**src/rtl/lenet_frame_sched.sv**
```systemverilog
// Frame-level scheduler for the camera-to-LeNet path: picks capture frames,
// launches the CNN, latches its class result and drives the preview overlay.
module lenet_frame_sched #(
    parameter int CAPTURE_PERIOD = 8,
    parameter int SHOW_FRAMES    = 30,
    parameter int TIMEOUT_CYCLES = 2000000,
    parameter int RESULT_W       = 4
) (
    input  logic                clk24,
    input  logic                rst_n,
    input  logic                enable,
    input  logic                single_shot,
    input  logic                show_en,
    input  logic                err_clr,
    input  logic                core_end,
    input  logic                lenet_data_ready,
    input  logic                lenet_done,
    input  logic [RESULT_W-1:0] lenet_result,
    output logic                lenet_doing_signal,
    output logic                lenet_showing_signal,
    output logic                lenet_start,
    output logic [RESULT_W-1:0] result_digit,
    output logic                result_valid,
    output logic                timeout_err,
    output logic                capture_miss,
    output logic [2:0]          state_dbg
);

    localparam int FC_W = $clog2(CAPTURE_PERIOD) + 1;
    localparam int SC_W = $clog2(SHOW_FRAMES) + 1;
    localparam int WD_W = $clog2(TIMEOUT_CYCLES) + 1;

    typedef enum logic [2:0] {
        S_IDLE    = 3'd0,
        S_ARM     = 3'd1,
        S_CAPTURE = 3'd2,
        S_START   = 3'd3,
        S_RUN     = 3'd4,
        S_SHOW    = 3'd5
    } state_t;

    state_t              state_q, state_d;
    logic [FC_W-1:0]     frame_cnt_q, frame_cnt_d;
    logic [SC_W-1:0]     show_cnt_q, show_cnt_d;
    logic [WD_W-1:0]     wdog_q, wdog_d;
    logic                pending_q, pending_d;
    logic                arm_auto_q, arm_auto_d;
    logic [RESULT_W-1:0] result_q, result_d;
    logic                valid_q, valid_d;
    logic                doing_q, showing_q, start_q;
    logic                timeout_err_q, capture_miss_q;
    logic                timeout_set, miss_set;

    // Next-state logic; arm_auto remembers whether ARM may be abandoned when enable drops.
    always_comb begin
        state_d     = state_q;
        frame_cnt_d = frame_cnt_q;
        show_cnt_d  = show_cnt_q;
        wdog_d      = wdog_q;
        pending_d   = pending_q | single_shot;
        arm_auto_d  = arm_auto_q;
        result_d    = result_q;
        valid_d     = valid_q;
        timeout_set = 1'b0;
        miss_set    = 1'b0;

        case (state_q)
            S_IDLE: begin
                if (core_end) begin
                    if (pending_q || single_shot) begin
                        state_d     = S_ARM;
                        arm_auto_d  = 1'b0;
                        frame_cnt_d = '0;
                    end else if (enable && frame_cnt_q == FC_W'(CAPTURE_PERIOD - 1)) begin
                        state_d     = S_ARM;
                        arm_auto_d  = 1'b1;
                        frame_cnt_d = '0;
                    end else begin
                        frame_cnt_d = frame_cnt_q + FC_W'(1);
                    end
                end
            end
            S_ARM: begin
                if (core_end) begin
                    state_d = S_CAPTURE;
                end else if (arm_auto_q && !enable) begin
                    state_d = S_IDLE;
                end
            end
            S_CAPTURE: begin
                if (lenet_data_ready) begin
                    state_d = S_START;
                end else if (core_end) begin
                    state_d  = S_IDLE;
                    miss_set = 1'b1;
                end
            end
            S_START: begin
                wdog_d  = '0;
                state_d = S_RUN;
            end
            S_RUN: begin
                if (lenet_done) begin
                    result_d   = lenet_result;
                    valid_d    = 1'b1;
                    show_cnt_d = '0;
                    state_d    = S_SHOW;
                end else if (wdog_q == WD_W'(TIMEOUT_CYCLES - 1)) begin
                    state_d     = S_IDLE;
                    timeout_set = 1'b1;
                end else begin
                    wdog_d = wdog_q + WD_W'(1);
                end
            end
            S_SHOW: begin
                if (core_end) begin
                    if (show_cnt_q == SC_W'(SHOW_FRAMES - 1)) begin
                        show_cnt_d = '0;
                        state_d    = S_IDLE;
                    end else begin
                        show_cnt_d = show_cnt_q + SC_W'(1);
                    end
                end
            end
            default: state_d = S_IDLE;
        endcase

        if (state_q != S_ARM && state_d == S_ARM) begin
            pending_d = 1'b0;
        end
    end

    // Outputs are registered from the next state so the core sees clean levels.
    always_ff @(posedge clk24 or negedge rst_n) begin
        if (!rst_n) begin
            state_q        <= S_IDLE;
            frame_cnt_q    <= '0;
            show_cnt_q     <= '0;
            wdog_q         <= '0;
            pending_q      <= 1'b0;
            arm_auto_q     <= 1'b0;
            result_q       <= '0;
            valid_q        <= 1'b0;
            doing_q        <= 1'b0;
            showing_q      <= 1'b0;
            start_q        <= 1'b0;
            timeout_err_q  <= 1'b0;
            capture_miss_q <= 1'b0;
        end else begin
            state_q        <= state_d;
            frame_cnt_q    <= frame_cnt_d;
            show_cnt_q     <= show_cnt_d;
            wdog_q         <= wdog_d;
            pending_q      <= pending_d;
            arm_auto_q     <= arm_auto_d;
            result_q       <= result_d;
            valid_q        <= valid_d;
            doing_q        <= (state_d == S_ARM);
            showing_q      <= (state_d == S_SHOW) && show_en;
            start_q        <= (state_d == S_START);
            timeout_err_q  <= timeout_set | (timeout_err_q & ~err_clr);
            capture_miss_q <= miss_set | (capture_miss_q & ~err_clr);
        end
    end

    assign lenet_doing_signal   = doing_q;
    assign lenet_showing_signal = showing_q;
    assign lenet_start          = start_q;
    assign result_digit         = result_q;
    assign result_valid         = valid_q;
    assign timeout_err          = timeout_err_q;
    assign capture_miss         = capture_miss_q;
    assign state_dbg            = state_q;

endmodule

```
**config.mk**
```make
export PLATFORM = ihp-sg13g2
export DESIGN_NAME = lenet_frame_sched
export DESIGN_NICKNAME = d
export VERILOG_FILES = /design/src/rtl/lenet_frame_sched.sv
export SDC_FILE = /design/constraint.sdc
export NUM_CORES = 1
export LEC_CHECK = 0
export ABC_AREA = 1
export BUFFER_PORTS_ARGS = -buffer_cell sg13g2_buf_4
export CORE_MARGIN = 35
export CORE_UTILIZATION = 45
export DETAILED_ROUTE_END_ITERATION = 10
export GPL_TIMING_DRIVEN = 1
export PLACE_DENSITY_LB_ADDON = 0.2
export SYNTH_ARGS = -nofsm -noshare
export SYNTH_HDL_FRONTEND = slang
export SYNTH_SLANG_ARGS = --single-unit
```
**constraint.sdc**
```tcl
create_clock -name clk24 -period 2.88 [get_ports clk24]
set_input_delay 0.432 -clock clk24 [delete_from_list [all_inputs] [get_ports clk24]]
set_output_delay 0.432 -clock clk24 [all_outputs]
set_load 0.02 [all_outputs]
```
==> metrics.txt, run 1 <==
status completed; DRC 0; Synth cell types 23; Tap Cells 0; CP max-delay cell dfrbpq_1; fin crit period 1.58 ns; WP buf/inv 0; critical path's largest stage delay 0.22 ns; insertion delay to the later sink of the worst-skew pair 0.23 ns; Core ar. 0.00862 sq mm; placed cell area 0.00451 sq mm; Layout area overhead 14.0%; Seq/Total Area, Yosys 56.5%; I/O Pins 26; total power 1.82 mW; number of nets in the layout 316; GP Congestion 0.510; vias in the first global route 1,824; max-cap check violation count 0; Metal4 WL 154 microns; Yosys reg bits 47; pre-CTS setup slack 1.30 ns; Leakage Power 273 nW; Design Area, Final 0.00465 sq mm; total iterations of the first detailed-routing run 4; CTS root buffer buf_4; Metal3 wire len 3270 microns; fraction of layout cells with a size suffix above 1 16.2%; clk slew on worst S/H paths 0.05 ns; VDD IR max 0.00171 V; CP delay by family, top simple AND/OR/NAND/NOR gates; WL Metal2 3330 microns; Yosys top cell area share 56.5%; Tcrit/Tclk final 55.0%; Max H-tree Level 3; commonest non-fill, non-tap cell in the layout dfrbpq_1; Worst-Margin Slew 0.253 ns; Die X 165 microns; Top Layer Used Metal4; max-fanout violation count 0; first-pass GRT wire length 10,800 microns; fill count 476; worst path cell trace nand2_2 > nor2_2 > nand3_1 > nor3_2 > nand3_1 > nor3_2 > nand3_1 > nor3_2 > nand3_1 > nand2_1 > nand2_1 > nor2_1; Post-Syn Area per Cell 15.9 sq um; setup_tns 0 ns; Core Util, Final 53.9%; setup repair bufs after CTS 0; GRT overflow 0; GR Util All Layers 3.57%; CTS sink count 47; cts hold-fix bufs 0; yosys warns 1; placed cells 292; Post-Layout Cell Count 302; initial DRC count 72; Syn Nets 270; Crit Path Class reg2reg; final setup fails 0; routed wire length 6750 microns; post-DP HPWL 5390 microns; worst-path fanout max 4; WHS 0.298 ns; Worst Path Arrival 1.70 ns; maximum clock frequency 631 MHz; synth top area cells dfrbpq_1, nor2_1, nor3_1; die area 0.0273 sq mm; Slew Limit Fails 0; cts bufs inserted 9; cells after synthesis 257; relative slew slack 89.9%; Worst Skew 0.00407 ns; vias 1,825; RSZ-0062 raised after global routing no; largest net degree at the start of global routing 9; initial antenna violation count 0; Die Y 165 microns; row count 24; antenna-violating nets left 0; most frequent cells in the layout dfrbpq_1, nor2_1, inv_1, buf_4, nor3_1; PD cells 392 mW/mm^2; Setup crit end kind flip-flop; nature of the critical path startpoint flip-flop; worst setup margin 1.30 ns; Synth Cell Area 0.00408 sq mm; worst path required time 2.99 ns; CTS tree done; Antenna diodes 0; cts repair resizes 0; port buffer count 25; Worst Hold Class reg2reg; Final Hold Fails 0; Max Root-Sink Buffers 2; Avg WL per Cell 22.4 microns; Top cell by count, worst path nand3_1; DR vias/cell 6.04; Initial Utilization 47.3%; cell taking the most area after synthesis dfrbpq_1
cells by family (layout without fill, tap and decap cells):
family / Yosys count / count (layout) / share of synthesized area (%)
compound gates: 25 / 25 / 5.97
xor+xnor: 1 / 1 / 0.356
buf+inv: 39 / 84 / 5.34
flops: 47 / 47 / 56.5
mux: 4 / 4 / 1.78
simple gates: 141 / 141 / 30.1
Yosys cell counts:
cell type / number
xor2_1: 1
nor3_2: 5
nor2b_1: 8
mux2_1: 4
nor3_1: 24
o21ai_1: 10
nor2b_2: 1
nor4_1: 1
nand2_2: 4
nand3b_1: 2
nor2_2: 3
nand4_1: 4
buf_1: 1
and2_1: 5
nor2_1: 45
inv_1: 36
nand3_1: 10
nand2b_1: 6
dfrbpq_1: 47
nand2_1: 23
a221oi_1: 3
inv_2: 2
a21oi_1: 12
area by class of cell:
type / instances / area [sq um] / share of cell area (%)
clock buffer: 9 / 131 / 2.81
inverter: 38 / 210 / 4.53
clock inverter: 1 / 5.44 / 0.117
multi-input combinational: 171 / 1550 / 33.5
sequential: 47 / 2300 / 49.6
timing repair buffer: 36 / 443 / 9.53
worst reg2reg max path: stages (launching register included):
cell,delay [ns]
dfrbpq_1,0.22
nand2_2,0.08
nor2_2,0.07
nand3_1,0.14
nor3_2,0.11
nand3_1,0.15
nor3_2,0.14
nand3_1,0.14
nor3_2,0.15
nand3_1,0.13
nand2_1,0.05
nand2_1,0.05
nor2_1,0.05
final timing paths:
check	start	endpoint	slack, ns	depth (start not counted)
setup reg to reg	wdog_q[0]	wdog_q[21]	1.30	12
min in group asynchronous	rst_n	wdog_q[19]	0.39	1
setup / recovery	wdog_q[0]	wdog_q[21]	1.30	12
hold reg to reg	capture_miss	capture_miss	0.30	2
hold / removal	capture_miss	capture_miss	0.30	2
max in group asynchronous	rst_n	wdog_q[3]	1.77	4
power by group:
group | internal, mW | total [mW] | switching, mW
Combinational | 0.172 | 0.397 | 0.225
Sequential | 1.10 | 1.17 | 0.0675
Clock | 0.116 | 0.256 | 0.140
Total | 1.39 | 1.82 | 0.432
state kept, by name, summed over array words and instances, names as in the netlist, 3 cells and up:
name and count:
wdog_q 22, show_cnt_q 6, frame_cnt_q 4, result_digit 4, state_dbg 3
layer usage:
metal / GRT usage [%] / vias up
Metal2: 8.33 / 821
Metal5: 0 / -
Metal1: - / 970
Metal3: 6.17 / 34
Metal4: 0 / 0
Power figures use the tool's default switching activity.
==> run 2: changes to the inputs <==
clock period = 1.5 ns   (was 2.88 ns; I/O delays follow)
==> metrics.txt, run 2 (synthesis results as in run 1) <==
Antenna diodes 0; max-cap check violation count 0; Tap Cells 0; status completed; Slew Limit Fails 0; row count 24; worst-path fanout max 4; GRT overflow 0; Top reg by flops wdog_q; CP max-delay cell dfrbpq_2; number of nets in the layout 327; GP Congestion 0.511; Layout area overhead 17.7%; Max Root-Sink Buffers 2; Top cell by count, worst path nand3_1; Clock Power Share 13.7%; CTS sink count 47; I/O Pins 26; port buffer count 25; Die X 165 microns; CTS tree done; worst path cell trace nand2_2 > nor2_2 > nand3_1 > nor3_2 > nand3_1 > nor3_2 > nand3_1 > nor3_2 > nand3_1 > nand2_1 > nand2_1 > nor2_1; setup_tns 0 ns; post-DP HPWL 5240 microns; relative slew slack 89.2%; WL Metal2 3430 microns; commonest non-fill, non-tap cell in the layout dfrbpq_1; clk slew on worst S/H paths 0.05 ns; Reg2Reg Launch Point wdog_q[0]; largest net degree at the start of global routing 9; Regs by FF count wdog_q (22), show_cnt_q (6); nature of the critical path startpoint flip-flop; insertion delay to the later sink of the worst-skew pair 0.23 ns; reg-to-reg critical path endpoint wdog_q[21]; Setup crit end kind flip-flop; vias 1,796; cts hold-fix bufs 0; DR vias/cell 5.74; max-fanout violation count 0; Max H-tree Level 3; CP delay by family, top simple AND/OR/NAND/NOR gates; Internal 2.69 mW; GR Util All Layers 3.51%; max reg flops 22; part of the power in combinational logic 22.6%; net switching power 0.839 mW; flop-to-flop setup slack 0.02 ns; Reg2Reg Depth 12; Tcrit/Tclk final 98.5%; VDD IR max 0.00594 V; maximum clock frequency 677 MHz; Setup crit start wdog_q[0]; DRC 0; hold path cells 2; initial DRC count 61; CTS root buffer buf_4; first-pass GRT wire length 10,400 microns; Die Y 165 microns; RSZ-0062 raised after global routing yes; Leakage Power 263 nW; Core ar. 0.00862 sq mm; cts bufs inserted 9; power share of the sequential group 63.6%; fraction of layout cells with a size suffix above 1 21.4%; Worst Hold Class in2reg; PD cells 736 mW/mm^2; most frequent cells in the layout dfrbpq_1, nor2_1, inv_1, buf_4; initial antenna violation count 0; vias in the first global route 1,824; die area 0.0273 sq mm; Worst Hold Endpoint lenet_showing_signal; Crit Path Class reg2reg; HP Start show_en; antenna-violating nets left 0; Worst Path Arrival 1.59 ns; total iterations of the first detailed-routing run 4; fin crit period 1.48 ns; routed wire length 6810 microns; Final Hold Fails 0; Core Util, Final 55.6%; Metal3 wire len 3280 microns; Avg WL per Cell 21.8 microns; Initial Utilization 47.3%; Worst-Margin Slew 0.270 ns; Net Sw Frac 23.8%; final setup fails 0; critical path's largest stage delay 0.20 ns; Metal4 WL 106 microns; WP buf/inv 0; worst path required time 1.61 ns; Worst Skew 0.00346 ns
## run 2: cell count changes in the layout (fill, tap and decap cells not counted), moves of 3 or more
cell and delta:
buf_1 +7, nor3_2 +3, dfrbpq_1 -3, dfrbpq_2 +3
buf_2 +4, nor3_1 -3
## run 2: worst max path at each step
stage	to	slack [ns]	cells past startpoint
floorplan	wdog_q[21]	0.11	12
global placement	wdog_q[21]	-0.02	11
detailed placement	wdog_q[19]	0.03	12
CTS	wdog_q[21]	0.006	12
global route	wdog_q[21]	-0.09	12
finish	wdog_q[21]	0.02	12
## run 2: timing repair
action	4_1_cts	5_1_grt
endpoints found under the setup margin	0	10
setup buffers	0	8
resized for setup	0	16
## run 2: cell type report
class                      count  area (sq um)
fill                         475          3830
clock inverter                 1          5.44
sequential                    47          2310
timing repair buffer          47           530
inverter                      38           212
clock buffer                   9           131
multi-input combinational    171          1610
## run 2: power groups by stage
stage	Combinational, mW	Clock [mW]	Sequential [mW]
floorplan	0.411	0	2.30
global placement	0.771	0	2.26
detailed placement	0.784	0	2.26
CTS	0.788	0.507	2.24
global route	0.899	0.553	2.27
finish	0.798	0.485	2.25
## run 2: per-stage QoR
stage	worst slack [ns]	hold WS, ns	total power, mW	cell area, sq um	cells
6_report	0.0232	0.144	3.53	4800	313
5_1_grt	-0.0862	0.111	3.72	4800	313
4_1_cts	0.00554	0.131	3.53	4670	305
3_5_place_dp	0.0340	0.281	3.04	4540	295
3_3_place_gp	-0.0193	0.276	3.03	4540	295
2_1_floorplan	0.109	0.268	2.71	4080	257
## run 2: layer usage
metal / part of all wire [%] / track usage [%]
Metal2: 50 / 8.08
Metal5: 0 / 0
Metal4: 1.6 / 0
Metal3: 48 / 6.14
==> run 3: changes to the inputs <==
ABC_AREA = not set   (was 1)
==> metrics.txt, run 3 <==
Core ar. 0.00934 sq mm; nature of the critical path startpoint flip-flop; Compound-Gate Fraction of Synth Area 5.39%; die area 0.0287 sq mm; DRC 0; initial DRC count 83; Synth Cell Area 0.00444 sq mm; Worst-Margin Slew 0.290 ns; max-cap check violation count 0; max reg flops 22; cts hold-fix bufs 0; Top reg by flops wdog_q; Core Util, Final 53.4%; total iterations of the first detailed-routing run 4; insertion delay to the later sink of the worst-skew pair 0.23 ns; Max Root-Sink Buffers 2; WL Metal2 3810 microns; Layout area overhead 12.3%; cell taking the most area after synthesis dfrbpq_1; setup_tns 0 ns; Yosys top cell area share 51.9%; fraction of layout cells with a size suffix above 1 13.6%; Yosys reg bits 47; max-fanout violation count 0; Worst Path Arrival 1.46 ns; setup repair bufs after CTS 0; post-synthesis xor/xnor area fraction 3.60%; RSZ-0062 raised after global routing no; cells after synthesis 260; worst-path fanout max 6; first-pass GRT wire length 12,000 microns; fin crit period 1.34 ns; DR vias/cell 6.24; commonest non-fill, non-tap cell in the layout dfrbpq_1; Final Hold Fails 0; dominant cell by count in the synthesized netlist dfrbpq_1; GR Util All Layers 3.64%; CTS tree done; Sequential cell area 0.00230 sq mm; Metal4 WL 54 microns; port buffer count 25; yosys warns 1; Die Y 169 microns; I/O Pins 26; maximum clock frequency 745 MHz; Internal 2.58 mW; Metal3 wire len 3560 microns; final setup fails 0; CTS root buffer buf_4; GP Congestion 0.485; PD cells 673 mW/mm^2; vias in the first global route 1,978; clk slew on worst S/H paths 0.04 ns; Slew Limit Fails 0; Net Sw Frac 23.1%; number of nets in the layout 316; fill count 538; vias 1,884; largest net degree at the start of global routing 9; Synth Flop Type dfrbpq_1; cts repair resizes 0; Clock Power Share 14.5%; Leakage Power 291 nW; main combinational cell family by area after synthesis simple AND/OR/NAND/NOR gates; VDD IR max 0.00527 V; Simple-Gate Fraction of Synth Area 28.0%; initial antenna violation count 0; routed wire length 7430 microns; cts bufs inserted 9; top cells by count, synth dfrbpq_1, nor2_1, mux2_1, inv_1, nand3_1; power share of the sequential group 63.4%; antenna-violating nets left 0; Regs by FF count wdog_q (22), show_cnt_q (6); Antenna diodes 0; post-DP HPWL 5930 microns; Post-Syn Area per Cell 17.1 sq um; net switching power 0.774 mW; Worst Hold Class in2reg; Syn Nets 273; CTS sink count 47; Max H-tree Level 3; Avg WL per Cell 24.6 microns; Die X 169 microns; Synth cell types 30; Tcrit/Tclk final 89.4%; Multi-input gate area 0.00197 sq mm; relative slew slack 88.4%; synth top area cells dfrbpq_1, mux2_1, nor2_1; fraction of synthesized area in multiplexers 7.36%; Tap Cells 0; part of the power in combinational logic 22.1%; Seq/Total Area, Yosys 51.9%; worst path required time 1.62 ns; status completed; Setup crit end kind flip-flop; Crit Path Class reg2reg; row count 25; Worst Skew 0.00444 ns; Initial Utilization 47.5%; GRT overflow 0; most frequent cells in the layout dfrbpq_1, buf_4, nor2_1, inv_1, mux2_1
run 3: power groups by stage:
stage	Sequential (mW)	Combinational (mW)	Clock [mW]
floorplan	2.18	0.413	0
global placement	2.15	0.747	0
detailed placement	2.15	0.753	0
CTS	2.13	0.755	0.504
global route	2.15	0.817	0.547
finish	2.13	0.741	0.486
run 3: per-layer routing:
layer / track usage [%] / share of wire [%]
Metal2: 8.47 / 51
Metal3: 6.29 / 48
Metal4: 0 / 0.73
Metal5: 0 / 0
run 3: logic make-up after synthesis:
kind of cell | after synthesis
AND/OR/NAND/NOR | 132
flip-flops | 47
buffers and inverters | 27
AO/OA/AOI/OAI | 25
multiplexers | 18
XOR/XNOR | 11
run 3: final timing paths:
| kind | from | endpoint | slack (ns) | cells after the start |
|---|---|---|---|---|
| worst min register to register | result_valid | result_valid | 0.29 | 1 |
| worst max-delay path | wdog_q[17] | wdog_q[2] | 0.16 | 5 |
| max in group asynchronous | rst_n | lenet_start | 0.88 | 3 |
| min in group asynchronous | rst_n | wdog_q[7] | 0.18 | 1 |
| worst max register to register | wdog_q[17] | wdog_q[2] | 0.16 | 5 |
| worst min-delay path | show_en | lenet_showing_signal | 0.14 | 2 |
run 3: layout make-up:
class	instances	share of cell area, %
Sequential cell	47	46.2
Inverter	17	1.86
Multi-Input combinational cell	186	39.4
Clock inverter	1	0.109
Timing Repair Buffer	42	9.79
Clock buffer	9	2.62
run 3: metrics by stage:
stage                     hold slack, ns  setup slack (ns)  total power, mW  cells  cell area [sq um]
final                              0.136             0.159             3.35    302               4990
after global routing               0.113            0.0312             3.51    302               4990
after CTS                          0.127             0.167             3.39    302               4990
after detailed placement           0.279             0.183             2.90    292               4850
after global placement             0.275             0.239             2.89    292               4850
after floorplan                    0.266             0.346             2.59    260               4440
run 3: worst max-delay path, stage by stage (launching register included):
cell      delay, ns
dfrbpq_1       0.23
nand4_1        0.22
nor3_2         0.16
nand4_1        0.31
nand4_1        0.13
mux2_1         0.18
